<file path="config.mk">
export PLATFORM = asap7
export DESIGN_NAME = svx32_rvfi_monitor
export DESIGN_NICKNAME = d
export VERILOG_FILES = /design/src/rtl/svx32_rvfi_monitor.sv
export SDC_FILE = /design/constraint.sdc
export NUM_CORES = 1
export LEC_CHECK = 0
export ABC_CLOCK_PERIOD_IN_PS = 1340
export BUFFER_PORTS_ARGS = -buffer_cell BUFx2_ASAP7_75t_R
export CORE_MARGIN = 2
export CORE_UTILIZATION = 40
export CORNER = TC
export CTS_CLUSTER_DIAMETER = 40
export DETAILED_ROUTE_END_ITERATION = 7
export PLACE_DENSITY = 0.73
export SLEW_MARGIN = 20
export SYNTH_ARGS = -nofsm -noshare
export SYNTH_HDL_FRONTEND = slang
export SYNTH_SLANG_ARGS = --single-unit
</file>
<file path="constraint.sdc">
# times in ps, capacitances in fF
create_clock -name pil_clk -period 1340 [get_ports pil_clk]
set_input_delay 268 -clock pil_clk [delete_from_list [all_inputs] [get_ports pil_clk]]
set_output_delay 268 -clock pil_clk [all_outputs]
set_load 1 [all_outputs]
</file>
<file path="src/rtl/svx32_rvfi_monitor.sv">
// svx32_rvfi_monitor: RVFI retirement monitor; counts retires/traps and checks order, PC chain, x0, post-halt, watchdog.
// Latency: every status register updates on the edge after the retiring/offending cycle; pol_any_err follows the flag register.
// Backpressure: none; pure observer that never stalls the core. Sticky flags hold until pil_clr_err or pil_rst.
module svx32_rvfi_monitor #(
  parameter int NRET        = 1,
  parameter int XLEN        = 32,
  parameter int ILEN        = 32,
  parameter int CNT_W       = 32,
  parameter int WDOG_CYCLES = 1024
) (
  input  logic                 pil_clk,
  input  logic                 pil_rst,
  input  logic [NRET-1:0]      piv_rvfi_valid,
  input  logic [64*NRET-1:0]   piv_rvfi_order,
  input  logic [ILEN*NRET-1:0] piv_rvfi_insn,
  input  logic [XLEN*NRET-1:0] piv_rvfi_pc_rdata,
  input  logic [XLEN*NRET-1:0] piv_rvfi_pc_wdata,
  input  logic [NRET-1:0]      piv_rvfi_trap,
  input  logic [NRET-1:0]      piv_rvfi_halt,
  input  logic [5*NRET-1:0]    piv_rvfi_rd_addr,
  input  logic [XLEN*NRET-1:0] piv_rvfi_rd_wdata,
  input  logic                 pil_clr_err,
  output logic [CNT_W-1:0]     pov_retire_cnt,
  output logic [CNT_W-1:0]     pov_trap_cnt,
  output logic [4:0]           pov_err_flags,
  output logic [2:0]           pov_err_code,
  output logic [63:0]          pov_err_order,
  output logic                 pol_any_err,
  output logic                 pol_halted
);

  localparam int WDOG_W = $clog2(WDOG_CYCLES);

  localparam logic [2:0] ERR_NONE  = 3'd0;
  localparam logic [2:0] ERR_ORDER = 3'd1;
  localparam logic [2:0] ERR_PC    = 3'd2;
  localparam logic [2:0] ERR_X0    = 3'd3;
  localparam logic [2:0] ERR_WDOG  = 3'd4;
  localparam logic [2:0] ERR_POST  = 3'd5;

  typedef enum logic [1:0] {
    ST_IDLE   = 2'd0,
    ST_RUN    = 2'd1,
    ST_HALTED = 2'd2
  } state_t;

  // Registered state
  state_t            r_state;
  logic [WDOG_W-1:0] r_wdog_cnt;
  logic [63:0]       r_exp_order;
  logic              r_last_pc_valid;
  logic [XLEN-1:0]   r_last_pc;
  logic              r_last_trap;
  logic [CNT_W-1:0]  r_retire_cnt;
  logic [CNT_W-1:0]  r_trap_cnt;
  logic [4:0]        r_err_flags;
  logic [2:0]        r_err_code;
  logic [63:0]       r_err_order;

  // Per-cycle evaluation
  logic [NRET:0]     w_vld_below;
  logic              w_any_vld;
  logic [2:0]        w_nvalid;
  logic [2:0]        w_ntrap;
  logic              w_halt_seen;
  logic              w_prev_vld;
  logic [XLEN-1:0]   w_prev_pc;
  logic              w_prev_trap;
  logic [63:0]       w_ch_order;
  logic [XLEN-1:0]   w_ch_pcr;
  logic [XLEN-1:0]   w_ch_pcw;
  logic [4:0]        w_ch_rd;
  logic [XLEN-1:0]   w_ch_wd;
  logic              w_e_order;
  logic              w_e_pc;
  logic              w_e_x0;
  logic              w_e_post;
  logic              w_wdog_hit;
  logic [4:0]        w_new_flags;
  logic              w_cap_vld;
  logic [2:0]        w_cap_code;
  logic [63:0]       w_cap_order;
  logic [CNT_W+2:0]  w_ret_sum;
  logic [CNT_W+2:0]  w_trap_sum;
  logic              w_unused;

  // The instruction word is carried on the bus but not checked here.
  assign w_unused = ^piv_rvfi_insn;

  // Bit k is the valid of channel k-1; channel 0 is always "preceded" so it never sees a gap.
  assign w_vld_below = {piv_rvfi_valid, 1'b1};
  assign w_any_vld   = |piv_rvfi_valid;

  // Walk the channels in retirement order, chaining PC/halt through earlier channels of the same cycle.
  always_comb begin
    w_nvalid    = '0;
    w_ntrap     = '0;
    w_halt_seen = 1'b0;
    w_prev_vld  = r_last_pc_valid;
    w_prev_pc   = r_last_pc;
    w_prev_trap = r_last_trap;
    w_ch_order  = '0;
    w_ch_pcr    = '0;
    w_ch_pcw    = '0;
    w_ch_rd     = '0;
    w_ch_wd     = '0;
    w_e_order   = 1'b0;
    w_e_pc      = 1'b0;
    w_e_x0      = 1'b0;
    w_e_post    = 1'b0;
    w_wdog_hit  = 1'b0;
    w_new_flags = '0;
    w_cap_vld   = 1'b0;
    w_cap_code  = ERR_NONE;
    w_cap_order = '0;
    for (int k = 0; k < NRET; k++) begin
      w_ch_order = piv_rvfi_order[64*k +: 64];
      w_ch_pcr   = piv_rvfi_pc_rdata[XLEN*k +: XLEN];
      w_ch_pcw   = piv_rvfi_pc_wdata[XLEN*k +: XLEN];
      w_ch_rd    = piv_rvfi_rd_addr[5*k +: 5];
      w_ch_wd    = piv_rvfi_rd_wdata[XLEN*k +: XLEN];
      w_e_order  = 1'b0;
      w_e_pc     = 1'b0;
      w_e_x0     = 1'b0;
      w_e_post   = 1'b0;
      if (piv_rvfi_valid[k]) begin
        // w_nvalid is the index of this channel among the valid ones so far.
        w_e_order = !w_vld_below[k] || (w_ch_order != r_exp_order + {61'd0, w_nvalid});
        // A trapped predecessor legitimately redirects the PC, so continuity is not checked.
        w_e_pc    = w_prev_vld && !w_prev_trap && (w_ch_pcr != w_prev_pc);
        w_e_x0    = (w_ch_rd == 5'd0) && (w_ch_wd != '0);
        w_e_post  = (r_state == ST_HALTED) || w_halt_seen;
        w_new_flags[0] = w_new_flags[0] | w_e_order;
        w_new_flags[1] = w_new_flags[1] | w_e_pc;
        w_new_flags[2] = w_new_flags[2] | w_e_x0;
        w_new_flags[4] = w_new_flags[4] | w_e_post;
        if (!w_cap_vld && (w_e_order || w_e_pc || w_e_x0 || w_e_post)) begin
          w_cap_vld   = 1'b1;
          w_cap_order = w_ch_order;
          if (w_e_order)   w_cap_code = ERR_ORDER;
          else if (w_e_pc) w_cap_code = ERR_PC;
          else if (w_e_x0) w_cap_code = ERR_X0;
          else             w_cap_code = ERR_POST;
        end
        w_prev_vld  = 1'b1;
        w_prev_pc   = w_ch_pcw;
        w_prev_trap = piv_rvfi_trap[k];
        if (piv_rvfi_halt[k]) w_halt_seen = 1'b1;
        w_nvalid = w_nvalid + 3'd1;
        if (piv_rvfi_trap[k]) w_ntrap = w_ntrap + 3'd1;
      end
    end
    // Watchdog only fires on a quiet RUN cycle, and loses capture priority to any channel error.
    w_wdog_hit     = (r_state == ST_RUN) && !w_any_vld &&
                     (r_wdog_cnt == WDOG_W'(WDOG_CYCLES - 1));
    w_new_flags[3] = w_wdog_hit;
    if (w_wdog_hit && !w_cap_vld) begin
      w_cap_vld   = 1'b1;
      w_cap_code  = ERR_WDOG;
      w_cap_order = '0;
    end
  end

  assign w_ret_sum  = {3'b000, r_retire_cnt} + {{CNT_W{1'b0}}, w_nvalid};
  assign w_trap_sum = {3'b000, r_trap_cnt}   + {{CNT_W{1'b0}}, w_ntrap};

  // Lifecycle FSM plus the idle-cycle watchdog counter that only runs in RUN.
  always_ff @(posedge pil_clk) begin
    if (pil_rst) begin
      r_state    <= ST_IDLE;
      r_wdog_cnt <= '0;
    end else begin
      case (r_state)
        ST_IDLE: begin
          if (w_halt_seen)    r_state <= ST_HALTED;
          else if (w_any_vld) r_state <= ST_RUN;
        end
        ST_RUN: begin
          if (w_halt_seen) r_state <= ST_HALTED;
        end
        ST_HALTED: r_state <= ST_HALTED;
        default:   r_state <= ST_IDLE;
      endcase
      if (pil_clr_err || (r_state != ST_RUN) || w_any_vld || w_wdog_hit) begin
        r_wdog_cnt <= '0;
      end else begin
        r_wdog_cnt <= r_wdog_cnt + WDOG_W'(1);
      end
    end
  end

  // Expected order and last-retirement PC/trap carried into the next cycle.
  always_ff @(posedge pil_clk) begin
    if (pil_rst) begin
      r_exp_order     <= '0;
      r_last_pc_valid <= 1'b0;
      r_last_pc       <= '0;
      r_last_trap     <= 1'b0;
    end else begin
      r_exp_order     <= r_exp_order + {61'd0, w_nvalid};
      r_last_pc_valid <= w_prev_vld;
      r_last_pc       <= w_prev_pc;
      r_last_trap     <= w_prev_trap;
    end
  end

  // Saturating retire and trap counters; any carry out of the counter width pins them at all-ones.
  always_ff @(posedge pil_clk) begin
    if (pil_rst) begin
      r_retire_cnt <= '0;
      r_trap_cnt   <= '0;
    end else begin
      if (w_ret_sum[CNT_W+2:CNT_W] != 3'd0) r_retire_cnt <= '1;
      else                                   r_retire_cnt <= w_ret_sum[CNT_W-1:0];
      if (w_trap_sum[CNT_W+2:CNT_W] != 3'd0) r_trap_cnt <= '1;
      else                                    r_trap_cnt <= w_trap_sum[CNT_W-1:0];
    end
  end

  // Sticky flags and first-error capture; a new error in a clear cycle is kept (set beats clear).
  always_ff @(posedge pil_clk) begin
    if (pil_rst) begin
      r_err_flags <= '0;
      r_err_code  <= ERR_NONE;
      r_err_order <= '0;
    end else begin
      r_err_flags <= (pil_clr_err ? 5'd0 : r_err_flags) | w_new_flags;
      if (w_cap_vld && (pil_clr_err || (r_err_code == ERR_NONE))) begin
        r_err_code  <= w_cap_code;
        r_err_order <= w_cap_order;
      end else if (pil_clr_err) begin
        r_err_code  <= ERR_NONE;
        r_err_order <= '0;
      end
    end
  end

  assign pov_retire_cnt = r_retire_cnt;
  assign pov_trap_cnt   = r_trap_cnt;
  assign pov_err_flags  = r_err_flags;
  assign pov_err_code   = r_err_code;
  assign pov_err_order  = r_err_order;
  assign pol_any_err    = |r_err_flags;
  assign pol_halted     = (r_state == ST_HALTED);

endmodule

</file>
# After elaboration in Yosys (flattened, before gate mapping)
# Index checks and enable logic that the tools add are counted.
[totals] register_bits=246 output_inout_bits=138
[op_classes] add_sub_neg=4 n_eq_ne=8 mux=30 n_bitwise=1 reduce_logical=27
[ops] operator="64-bit two-way mux" count=5
[ops] operator="64-bit by 1-bit adder with 64-bit output" count=1
[ops] operator="32-bit two-way mux" count=2
[ops] operator="64-bit inequality test" count=1
[ops] operator="32-bit by 1-bit adder with 33-bit output" count=1
[ops] operator="32-bit by 3-bit adder with 33-bit output" count=1
[ops] operator="32-bit inequality test" count=1
[ops] operator="32-bit nonzero test" count=1
[ops] operator="3-bit two-way mux" count=10
[ops] operator="10-bit by 1-bit adder with 10-bit output, second input constant" count=1
[ops] operator="10-bit equality test, second input constant" count=1
[ops] operator="1-bit two-way mux" count=8
[ops] operator="1-bit logical AND" count=7
[ops] operator="1-bit logical OR" count=7
[ops] operator="2-bit two-way mux" count=3
[ops] operator="2-bit case mux with 3 select lines" count=1
[ops] operator="3-bit nonzero test" count=2
[ops] operator="5-bit zero test" count=1
[ops] operator="5-bit two-way mux" count=1
[ops] operator="5-bit bitwise OR" count=1
[ops] operator="5-bit OR reduction" count=1
[ops] operator="1-bit zero test" count=3
[ops] operator="3-bit zero test" count=1
[ops] operator="3-bit inequality test, second input constant" count=1
[ops] operator="8 further kinds" count=8

# Depth between registers and ports, before layout
# Gate-level depths: netlist of run 1.
[depth] ltp_word=13 mapped_depth=10 mapped_depth_nobuf=7

# Least setup slack after synthesis of run 1
# Ideal clock, no wire load.
[synth_path] kind="input -> register" startpoint="input piv_rvfi_valid" endpoint="register r_exp_order[55]" setup_time_ps=15.0 t_arrival_ps=610.7 required_ps=1325.0 setup_slack_ps=714.3 path_stages=10 path_buffers=3 cell_sequence="BUFx3 -> INVx1 -> OR5x1 -> OR5x1 -> BUFx3 -> OR5x1 -> BUFx3 -> OR4x1 -> XOR2x2 -> AND2x4"
[synth_between] elab_chain_len=2
[synth_rtl] element="from (decl)" line_no="13" source="input logic [NRET-1:0] piv_rvfi_valid,"
[synth_rtl] element="1-bit two-way mux" line_no="126" source="if (piv_rvfi_valid[k]) begin"
[synth_rtl] element="64-bit by 1-bit adder with 64-bit output" line_no="200" source="r_exp_order <= r_exp_order + {61'd0, w_nvalid};"
[synth_rtl] element="to (signal assigned)" line_no="200"
[synth_rtl] element="to (decl)" line_no="50" source="logic [63:0] r_exp_order;"
# Every way passes these cells.
# A chain may end at the register's enable or synchronous reset.

# Worst setup path in the final report of run 1
[layout_path] startpoint="input piv_rvfi_valid" endpoint="register r_retire_cnt[25] (netlist: pov_retire_cnt[25])"
[layout_between] elab_chain_len=4
[layout_rtl] element="1-bit two-way mux (*)" line_no="126"
[layout_rtl] element="32-bit by 1-bit adder with 33-bit output (*)" line_no="164" source="assign w_ret_sum = {3'b000, r_retire_cnt} + {{CNT_W{1'b0}}, w_nvalid};"
[layout_rtl] element="3-bit nonzero test" line_no="213" source="if (w_ret_sum[CNT_W+2:CNT_W] != 3'd0) r_retire_cnt <= '1;"
[layout_rtl] element="32-bit two-way mux (*)" line_no="213"
[layout_rtl] element="to (signal assigned)" line_no="214" source="else r_retire_cnt <= w_ret_sum[CNT_W-1:0];"
[layout_rtl] element="to (decl)" line_no="54" source="logic [CNT_W-1:0] r_retire_cnt;"
# Mark *: on every way between the ends. The rest lies on a longest branch, timed or not.

==> results of run 1 <==
-- cells in the final DEF (no fill, tap or decap), types with 5 or more instances in the layout --
cell	Yosys	layout
BUFx2	62	318
DFFHQNx1	246	246
INVx1	150	148
XOR2x2	128	128
OR3x1	85	85
NAND2x1	75	75
AO32x1	67	67
AOI21x1	51	51
OR4x1	47	47
OA211x2	43	43
AND2x2	42	42
XNOR2x2	42	42
AND3x1	40	40
OR2x2	37	37
AND4x1	33	33
OAI21x1	29	29
BUFx8	0	28
OR5x1	27	27
NOR2x1	18	18
OA21x2	16	16
AND5x1	13	13
BUFx4f	0	9
AO21x1	6	6
BUFx3	5	5
-- per-stage QoR --
step | cell area, µm² | setup WS, ps | total power [mW] | utilization (%) | hold slack (ps)
final | 206.3 | 689.6 | 0.4624 | 47.47 | 57.02
after CTS | 205.6 | 690.8 | 0.4641 | 47.33 | 57.50
after detailed placement | 197.7 | 586.7 | 0.2833 | 45.50 | 57.22
after global routing | 206.3 | 684.5 | 0.4742 | 47.47 | 59.64
after floorplan | 175.6 | 714.3 | 0.2656 | - | 53.23
after global placement | 197.7 | 590.1 | 0.2829 | 45.50 | 57.12
-- per-layer routing --
layer  GRT usage [%]  up-vias
M7                 0        -
M6                 0        0
M5             4.224        0
M4             3.351      252
M3             15.47      824
M2             16.82     6891
M1                 -     4991
-- state kept, by name, indices dropped and copies added, names as in the netlist, 2 cells and up --
register,cells
r_last_pc,32
pov_err_order,64
r_wdog_cnt,10
pov_retire_cnt,32
pov_err_flags,5
r_exp_order,64
r_state,2
pov_trap_cnt,32
pov_err_code,3
-- power breakdown --
part	switching, mW	leakage, nW	internal (mW)
clock network	0.0807	10.2	0.105
registers	0.00346	54.5	0.225
logic	0.0224	122	0.0262
total	0.107	186	0.356
-- worst max-delay path, stage by stage --
cell    delay (ps)
BUFx2           45
INVx2           17
BUFx3           64
OR5x1           85
OR5x1           75
OR4x1           74
OR2x2           41
OR3x1           31
AND3x1          18
-- how the worst min path moves through the flow --
stage / slack, ps / end / cells past startpoint / startpoint
2_1_floorplan: 53 / pov_err_flags[1] / 1 / pov_err_flags[1]
3_3_place_gp: 57 / pov_retire_cnt[31] / 1 / pov_retire_cnt[31]
3_5_place_dp: 57 / pov_retire_cnt[31] / 1 / pov_retire_cnt[31]
4_1_cts: 57 / pov_err_flags[1] / 1 / pov_err_flags[1]
5_1_grt: 60 / pov_err_flags[1] / 1 / pov_err_flags[1]
6_report: 57 / pov_err_flags[1] / 1 / pov_err_flags[1]
-- cell type report --
type / count / area share (%)
multi-input cells: 810 / 44.62
flip-flops and latches: 246 / 34.78
repair buffers: 314 / 11.37
clock buffers: 54 / 3.718
inverters: 150 / 3.209
well taps: 154 / 2.177
clock inverters: 3 / 0.1272
-- cells by family (layout without fill, tap and decap cells) --
logic type,Yosys count,in the layout,synth area share (%)
xor gates and xnor gates,170,170,15.53
DFF,246,246,40.86
AOI/OAI and AO/OA,217,217,14.26
buffers and inverters,219,521,6.726
and+or+nand+nor,423,423,22.63
==> impl_metrics.py, run 1 <==
metrics = {
    "synth": {
        "synth_top_area_cell": "DFFHQNx1",
        "avgSynthCellArea_um2": 0.1377,
        "yosysWarnings": 1,
        "mappedNetlistArea_um2": 175.6,
        "synth-main-ff-cell": "DFFHQNx1",
        "synth.yosys.seq_area_share_pct": 40.86,
        "syn_nets": 1478,
        "synth.top_cell.area_share_pct": 40.86,
        "ys_top_cells_by_count": "DFFHQNx1 (246), INVx1 (150), XOR2x2 (128)",
        "synth.top_cells.by_area": "DFFHQNx1 (41%), XOR2x2 (12%), AO32x1 (4.5%)",
        "synth_instances": 1275,
        "yosysMostFrequentCell": "DFFHQNx1",
        "synth.lib_cells_used.distinct": 31,
        "share_of_flip_flops_with_an_asynchronous_set_or_reset_pct": 0,
        "synth.ff_latch_count": 246,
    },
    "placement": {
        "gpl.final_weighted_congestion": 0.5584,
        "buffer_ports.inserted": 308,
        "place_hpwl_mm": 3.380,
        "placed_cells": 1672,
    },
    "timing": {
        "tightest_slew_ps": 233.1,
        "fmax_mhz": 1537,
        "maxSlewViolCount": 0,
        "finalSetupViolCount": 0,
        "fin_setup_tns_ps": 0,
        "slew_headroom_pct": 27.15,
        "time_the_worst_path_needs_with_i_o_delays_and_setup_ps": 650.4,
        "finClkSkew_ps": 11.60,
        "timing.final.crit_share_pct": 48.54,
        "unrepaired_setup_endpoints_after_global_routing": "false",
        "timing.final.hold_violations": 0,
    },
    "route": {
        "final_antenna_net_count": 0,
        "routedLengthm2_mm": 1.493,
        "detail_route.first_pass.iterations": 4,
        "m4WireLength_um": 527,
        "route.detailed.drc": 0,
        "drt_wl_total_mm": 4.375,
        "topRoutingLayerUsed": "M5",
        "viasPerCell": 7.486,
        "route.detailed.wl_per_inst_um": 2.527,
        "routed-wl-m3_mm": 1.966,
        "dr_total_vias": 12960,
        "drt_iter0_drc": 352,
    },
    "cts": {
        "worst_skew_pair.late_latency_ps": 107,
        "total_cts_buffers": 31,
        "ctsHtreeMaxLevel": 1,
        "cell_chosen_for_the_clock_root": "BUFx4",
        "clock_tree_from_tritoncts": "built",
        "clock_sink_count": 246,
        "cts_setup_buffers": 0,
        "cts_buffer_depth": 3,
        "cts_hold_repair.buffers": 0,
        "postCtsResizedCells": 0,
        "clkSlewWorstSetupHoldPaths_ps": 16,
    },
    "worst_setup_path": {
        "r2r_end": "pov_err_order[9]",
        "start_kind": "input port",
        "worst-setup-path-type": "in2reg",
        "timing.critical_path.arrival_ps": 743,
        "crit_path_start": "piv_rvfi_valid",
        "reg2reg_depth": 7,
        "crit_path_end": "pov_retire_cnt[25]",
        "reg2reg_setup_slack_ps": 860,
        "cp.required_ps": 1433,
        "worstPathMaxFanout": 70,
        "regToRegStartpoint": "r_exp_order[24]",
        "worst_setup_path_end_kind": "flop",
    },
    "pwr": {
        "vdd_drop_max_mv": 0.7880,
        "power.leakage_nw": 186.4,
        "powerDensity_mw_per_mm2": 2242,
    },
    "flow_run": {
        "count_of_max_cap_constraint_violations": 0,
    },
    "floorplanning": {
        "die_width_um": 24.95,
        "floorplan.initialDensity_pct": 40.41,
        "die_y_um": 24.95,
        "std_cell_rows": 77,
        "die_area_um2": 622.5,
        "core_um2": 434.5,
        "io_pins": 341,
    },
    "final_layout": {
        "drive_above_1_share_pct": 43.44,
        "seqCellArea_um2": 71.73,
        "final_cell_count_no_fill": 1731,
        "finish.net_count": 1756,
        "multi_input_gate_area_in_the_final_layout_um2": 92.03,
        "antenna_cells_inserted": 0,
        "area_growth_syn_to_layout_pct": 17.48,
        "filler_cell_count": 2117,
    },
    "global_route": {
        "grt_start_max_net_pins": 104,
        "gr-total-overflow": 0,
        "grt_use_total_pct": 8.092,
        "grt_first_pass_wirelength_mm": 6.527,
        "number_of_global_route_vias_before_repair": 12040,
    },
    "min_path": {
        "hp-class": "reg2reg",
    },
    "status": {
        "status": "complete, no violations",
    },
}
Note: power is estimated with default switching activity, not from simulation.
==> run 2: changes to the inputs <==
--- a/config.mk
+++ b/config.mk
@@ -5,14 +5,15 @@
 export SDC_FILE = /design/constraint.sdc
 export NUM_CORES = 1
 export LEC_CHECK = 0
-export ABC_CLOCK_PERIOD_IN_PS = 1340
+export ABC_AREA = 1
+export ABC_CLOCK_PERIOD_IN_PS = 540
 export BUFFER_PORTS_ARGS = -buffer_cell BUFx2_ASAP7_75t_R
 export CORE_MARGIN = 2
 export CORE_UTILIZATION = 40
 export CORNER = TC
 export CTS_CLUSTER_DIAMETER = 40
 export DETAILED_ROUTE_END_ITERATION = 7
-export PLACE_DENSITY = 0.73
+export PLACE_DENSITY = 0.74
 export SLEW_MARGIN = 20
 export SYNTH_ARGS = -nofsm -noshare
 export SYNTH_HDL_FRONTEND = slang
==> constraint.sdc (replaced) <==
# times in ps, capacitances in fF
create_clock -name pil_clk -period 540 [get_ports pil_clk]
set_input_delay 108 -clock pil_clk [delete_from_list [all_inputs] [get_ports pil_clk]]
set_output_delay 108 -clock pil_clk [all_outputs]
set_load 1 [all_outputs]
==> impl_metrics.py, run 2 <==
metrics = {
    "status": {
        "status": "complete, no violations",
    },
    "pwr": {
        "switching_portion_of_total_power_pct": 26.62,
        "vdd_drop_max_mv": 1.965,
        "power.leakage_nw": 214.8,
        "powerDensity_mw_per_mm2": 4711,
        "power_frac_seq_pct": 48.3,
        "combPwrFrac_pct": 16.7,
        "net-switching-power_mw": 0.3136,
        "p_int_mw": 0.8643,
        "power.clock.fraction_pct": 35.0,
    },
    "synth": {
        "avgSynthCellArea_um2": 0.1251,
        "synth_instances": 1776,
        "yosysMostFrequentCell": "INVx1",
        "synth-main-ff-cell": "DFFHQNx1",
        "yosysWarnings": 1,
        "mappedNetlistArea_um2": 222.1,
        "synth_top_area_cell": "DFFHQNx1",
        "synth.top_cells.by_area": "DFFHQNx1 (32%), XOR2x2 (12%), NOR2x1 (8.1%)",
        "synth.ff_latch_count": 246,
        "ys_top_cells_by_count": "INVx1 (296), DFFHQNx1 (246), NOR2x1 (206)",
        "synth.yosys.seq_area_share_pct": 32.30,
        "syn_nets": 1979,
        "share_of_flip_flops_with_an_asynchronous_set_or_reset_pct": 0,
        "synth.lib_cells_used.distinct": 40,
        "synth.top_cell.area_share_pct": 32.30,
    },
    "cts": {
        "postCtsResizedCells": 0,
        "clock_tree_from_tritoncts": "built",
        "total_cts_buffers": 16,
        "cts_buffer_depth": 3,
        "cell_chosen_for_the_clock_root": "BUFx8",
        "cts_hold_repair.buffers": 0,
        "clock_sink_count": 246,
        "cts_setup_buffers": 0,
        "worst_skew_pair.late_latency_ps": 88,
        "ctsHtreeMaxLevel": 1,
        "clkSlewWorstSetupHoldPaths_ps": 18,
    },
    "route": {
        "final_antenna_net_count": 0,
        "detail_route.first_pass.iterations": 4,
        "route.detailed.wl_per_inst_um": 2.218,
        "viasPerCell": 6.836,
        "dr_total_vias": 15260,
        "drt_iter0_drc": 240,
        "drt_wl_total_mm": 4.950,
        "route.detailed.drc": 0,
    },
    "worst_setup_path": {
        "worstPathMaxFanout": 19,
        "worst-path-buf-inv": 2,
        "start_kind": "flop",
        "reg2reg_depth": 14,
        "crit_path_frequent_cell": "NAND2x1",
        "crit_path_top_delay_cell": "DFFHQNx1",
        "cp.depth": 14,
        "cp_top_family": "simple AND/OR/NAND/NOR gates",
        "cp.required_ps": 618,
        "timing.critical_path.arrival_ps": 490,
        "worst_setup_path_end_kind": "flop",
        "worst-setup-path-type": "reg2reg",
        "cp_cell_sequence": "XOR2x2 -> NAND2x1 -> NOR2x1 -> NAND2x1 -> NOR2x1 -> NAND2x1 -> NOR2x2 -> NAND2x2 -> OAI21x1 -> AOI21x1 -> INVx3 -> BUFx6f -> AOI21x1 -> NOR2x2",
        "max_stage_delay_ps": 73,
    },
    "timing": {
        "time_the_worst_path_needs_with_i_o_delays_and_setup_ps": 412.1,
        "unrepaired_setup_endpoints_after_global_routing": "false",
        "fin_setup_tns_ps": 0,
        "fin_hold_ws_ps": 52.21,
        "tightest_slew_ps": 243.2,
        "finalSetupViolCount": 0,
        "slew_headroom_pct": 24.01,
        "finClkSkew_ps": 9.558,
        "timing.final.hold_violations": 0,
        "timing.final.crit_share_pct": 76.31,
        "maxSlewViolCount": 0,
        "fmax_mhz": 2427,
    },
    "final_layout": {
        "finish.net_count": 2255,
        "drive_above_1_share_pct": 35.15,
        "antenna_cells_inserted": 0,
        "design_area_um2": 250.1,
        "area_growth_syn_to_layout_pct": 12.60,
        "final_cell_count_no_fill": 2232,
        "mostFrequentLayoutCells": "BUFx2 (311), INVx1 (294), DFFHQNx1 (246)",
        "final_common_cell": "BUFx2",
    },
    "placement": {
        "placed_cells": 2206,
        "buffer_ports.inserted": 308,
        "place_hpwl_mm": 4.021,
        "dpl_cell_area_um2": 244.3,
        "gpl.final_weighted_congestion": 0.5736,
    },
    "floorplanning": {
        "core_um2": 545.4,
        "die_y_um": 27.56,
        "floorplan.initialDensity_pct": 40.72,
        "die_area_um2": 759.7,
        "io_pins": 341,
        "std_cell_rows": 86,
        "die_width_um": 27.56,
    },
    "flow_run": {
        "count_of_max_cap_constraint_violations": 0,
    },
    "global_route": {
        "grt_start_max_net_pins": 70,
        "gr-total-overflow": 0,
        "number_of_global_route_vias_before_repair": 14610,
        "grt_first_pass_wirelength_mm": 7.635,
        "grt_use_total_pct": 7.633,
    },
    "min_path": {
        "whs_path_depth": 2,
        "hp-class": "in2reg",
    },
}
-- run 2: cell count changes in the layout (fill, tap and decap cells not counted), moves of 70 or more --
| cell | change |
|---|---|
| OR3x1 | -72 |
| NOR2x1 | +188 |
| AOI21x1 | +82 |
| AND3x1 | +70 |
| INVx1 | +146 |
| NAND2x1 | +70 |
-- run 2: cell type report --
| cell class | instances | area [µm²] |
|---|---|---|
| clock buffers | 24 | 5.657 |
| clock inverters | 2 | 0.1750 |
| fillers | 2698 | 295.3 |
| inverters | 301 | 13.36 |
| multi-input cells | 1158 | 129.1 |
| flip-flops and latches | 246 | 71.73 |
| well taps | 172 | 5.016 |
| repair buffers | 329 | 25.06 |
-- run 2: power by group through the flow --
stage	clock network (mW)	registers, mW	logic, mW
floorplan	0	0.586	0.155
global placement	0	0.587	0.196
detailed placement	0	0.587	0.198
CTS	0.418	0.570	0.199
global route	0.434	0.569	0.207
finish	0.413	0.569	0.196
-- run 2: cells by family after synthesis --
kind of cell / after synthesis / synth area share (%)
XOR/XNOR: 165 / 11.91
AO/OA/AOI/OAI: 317 / 16.16
AND/OR/NAND/NOR: 676 / 30.05
flip-flops: 246 / 32.30
buffers and inverters: 372 / 9.578
-- run 2: path summary, 6_finish.rpt --
kind / slack (ps) / to / start
worst max-delay path: 128 / pov_err_order[44] / r_exp_order[59]
worst min-delay path: 52 / r_last_pc[29] / piv_rvfi_pc_wdata[29]
worst max register to register: 128 / pov_err_order[44] / r_exp_order[59]
worst min register to register: 54 / pov_retire_cnt[31] / pov_retire_cnt[31]
-- run 2: layer usage --
| metal | global-route usage [%] | vias up | routed length [µm] |
|---|---|---|---|
| M7 | 0 | - | 0 |
| M3 | 14.93 | 767 | 2243 |
| M1 | - | 6167 | - |
| M6 | 0 | 0 | 0 |
| M4 | 3.628 | 185 | 561 |
| M5 | 2.458 | 0 | 275 |
| M2 | 16.31 | 8140 | 1869 |
-- run 2: per-stage QoR --
step	power (mW)	utilization (%)	setup slack, ps
after floorplan	0.7409	-	134.8
after global placement	0.7830	44.78	81.84
after detailed placement	0.7854	44.78	76.44
after CTS	1.187	45.85	129.9
after global routing	1.210	45.85	111.2
final	1.178	45.85	127.9
==> run 3: changes to the inputs <==
--- a/config.mk
+++ b/config.mk
@@ -5,15 +5,15 @@
 export SDC_FILE = /design/constraint.sdc
 export NUM_CORES = 1
 export LEC_CHECK = 0
-export ABC_AREA = 1
-export ABC_CLOCK_PERIOD_IN_PS = 540
+export ABC_AREA = 0
+export ABC_CLOCK_PERIOD_IN_PS = 350
 export BUFFER_PORTS_ARGS = -buffer_cell BUFx2_ASAP7_75t_R
 export CORE_MARGIN = 2
 export CORE_UTILIZATION = 40
 export CORNER = TC
 export CTS_CLUSTER_DIAMETER = 40
 export DETAILED_ROUTE_END_ITERATION = 7
-export PLACE_DENSITY = 0.74
+export PLACE_DENSITY = 0.75
 export SLEW_MARGIN = 20
 export SYNTH_ARGS = -nofsm -noshare
 export SYNTH_HDL_FRONTEND = slang
==> constraint.sdc (replaced) <==
# times in ps, capacitances in fF
create_clock -name pil_clk -period 350 [get_ports pil_clk]
set_input_delay 70 -clock pil_clk [delete_from_list [all_inputs] [get_ports pil_clk]]
set_output_delay 70 -clock pil_clk [all_outputs]
set_load 1 [all_outputs]
==> impl_metrics.py, run 3 (same netlist as run 1, synthesis figures left out) <==
metrics = {
    "status": {
        "status": "finished with violations",
        "failed_checks": "setup timing",
    },
    "flow_run": {
        "count_of_max_cap_constraint_violations": 0,
    },
    "cts": {
        "cts_buffer_depth": 3,
        "clkSlewWorstSetupHoldPaths_ps": 16,
        "total_cts_buffers": 31,
        "clock_sink_count": 246,
        "ctsHtreeMaxLevel": 1,
        "cell_chosen_for_the_clock_root": "BUFx4",
        "worst_skew_pair.late_latency_ps": 106,
        "clock_tree_from_tritoncts": "built",
    },
    "final_layout": {
        "filler_cell_count": 1965,
        "multi_input_gate_area_in_the_final_layout_um2": 92.45,
        "antenna_cells_inserted": 0,
        "final_common_cell": "BUFx2",
        "mostFrequentLayoutCells": "BUFx2 (450), DFFHQNx1 (246), BUFx3 (220)",
        "seqCellArea_um2": 71.73,
        "finish.net_count": 2128,
        "drive_above_1_share_pct": 54.40,
        "area_growth_syn_to_layout_pct": 35.95,
    },
    "pwr": {
        "power.leakage_nw": 246.3,
        "vdd_drop_max_mv": 3.205,
        "combPwrFrac_pct": 13.4,
        "powerDensity_mw_per_mm2": 7561,
        "net-switching-power_mw": 0.4207,
        "p_int_mw": 1.384,
        "power.clock.fraction_pct": 38.3,
        "power_frac_seq_pct": 48.3,
        "total_power_mw": 1.805,
        "switching_portion_of_total_power_pct": 23.31,
    },
    "global_route": {
        "number_of_global_route_vias_before_repair": 13720,
        "grt_use_total_pct": 8.961,
        "grt_first_pass_wirelength_mm": 7.241,
        "gr-total-overflow": 0,
        "grt_start_max_net_pins": 179,
    },
    "worst_setup_path": {
        "worst-path-buf-inv": 4,
        "cp_top_family": "simple AND/OR/NAND/NOR gates",
        "cp_cell_sequence": "BUFx3 -> XOR2x2 -> AND4x1 -> AND5x1 -> AND4x2 -> AND5x2 -> OA21x2 -> BUFx6f -> BUFx6f -> BUFx6f -> AO32x1",
        "crit_path_frequent_cell": "BUFx6f",
        "cp.required_ps": 442,
        "start_kind": "flop",
        "worst_setup_path_end_kind": "flop",
        "worstPathMaxFanout": 6,
        "timing.critical_path.arrival_ps": 496,
        "worst-setup-path-type": "reg2reg",
        "crit_path_top_delay_cell": "DFFHQNx1",
        "max_stage_delay_ps": 56,
    },
    "timing": {
        "worst_slack_ps": -53.63,
        "fin_setup_tns_ps": -3610,
        "timing.final.hold_violations": 0,
        "tightest_slew_ps": 224.3,
        "maxSlewViolCount": 0,
        "slew_headroom_pct": 29.91,
        "finalSetupViolCount": 106,
        "unrepaired_setup_endpoints_after_global_routing": "true",
        "finClkSkew_ps": 9.087,
        "timing.final.crit_share_pct": 115.3,
        "time_the_worst_path_needs_with_i_o_delays_and_setup_ps": 403.6,
        "fmax_mhz": 2478,
    },
    "floorplanning": {
        "std_cell_rows": 77,
        "die_width_um": 24.95,
        "floorplan.initialDensity_pct": 40.41,
        "io_pins": 341,
        "die_area_um2": 622.5,
        "core_um2": 434.5,
        "die_y_um": 24.95,
    },
    "route": {
        "dr_total_vias": 14930,
        "m4WireLength_um": 653,
        "route.detailed.wl_per_inst_um": 2.396,
        "routedLengthm2_mm": 1.661,
        "detail_route.first_pass.iterations": 4,
        "viasPerCell": 7.121,
        "drt_wl_total_mm": 5.024,
        "drt_iter0_drc": 362,
        "final_antenna_net_count": 0,
        "routed-wl-m3_mm": 2.359,
        "route.detailed.drc": 0,
    },
    "placement": {
        "place_hpwl_mm": 3.706,
        "buffer_ports.inserted": 308,
        "gpl.final_weighted_congestion": 0.5891,
    },
    "min_path": {
        "hp-class": "in2reg",
    },
}
## run 3: changes by cell type in the layout (fill, tap and decap cells not counted), moves of 63 or more
cell	change
NOR2x1	-188
OR3x1	+71
AOI21x1	-82
BUFx3	+208
BUFx2	+139
AO32x1	+63
NAND2x1	-70
INVx1	-146
AND3x1	-70
## run 3: power by group through the flow
stage          Combinational (mW)  Sequential, mW  Clock [mW]
2_1_floorplan               0.121           0.899           0
3_3_place_gp                0.204           0.897           0
3_5_place_dp                0.206           0.898           0
4_1_cts                     0.229           0.871       0.697
5_1_grt                     0.252           0.871       0.727
6_report                    0.242           0.871       0.691
## run 3: metal layers
metal	GRT usage, %	part of all wire, %
M2	18.79	33
M3	18.26	47
M4	3.339	13
M5	3.347	6.9
M6	0	0.080
M7	0	0
## run 3: path summary, 6_finish.rpt
path,startpoint,to,slack [ps],cells after the start
min reg2reg,pov_retire_cnt[31],pov_retire_cnt[31],57,1
max reg2reg,r_exp_order[10],pov_err_order[55],-54,11
min,piv_rvfi_order[14],pov_err_order[14],5,3
max,r_exp_order[10],pov_err_order[55],-54,11
## run 3: layout make-up
| cell class | count | area share (%) |
|---|---|---|
| Inverter | 150 | 2.810 |
| Multi-Input combinational cell | 810 | 38.73 |
| Sequential cell | 246 | 30.05 |
| Tap cell | 154 | 1.881 |
| Clock inverter | 2 | 0.06108 |
| Clock buffer | 49 | 3.048 |
| Timing Repair Buffer | 686 | 23.41 |
## run 3: worst min-delay path, cell delays in order
cell	delay, ps
BUFx2	15
BUFx2	20
AO32x1	20
## run 3: what timing repair did
item / CTS / global route
cloned: 2 / 3
hold buffers: 96 / 37
resized for setup: 18 / 17
pin swaps: 60 / 31
endpoints found under the setup margin: 130 / 136
setup buffers: 16 / 18
hold endpoints to repair: 98 / 38
## run 3: metrics by stage
| stage | hold slack (ps) | cell area [µm²] | cells | setup WS [ps] | util [%] |
|---|---|---|---|---|---|
| 2_1_floorplan | 53.23 | 177.0 | 1275 | -70.73 | - |
| 3_3_place_gp | 56.36 | 216.7 | 1880 | -71.54 | 49.88 |
| 3_5_place_dp | 56.89 | 216.7 | 1880 | -74.58 | 49.88 |
| 4_1_cts | 0.01549 | 233.5 | 2043 | -46.59 | 53.74 |
| 5_1_grt | 0.02999 | 238.7 | 2097 | -53.56 | 54.94 |
| 6_report | 5.117 | 238.7 | 2097 | -53.63 | 54.94 |
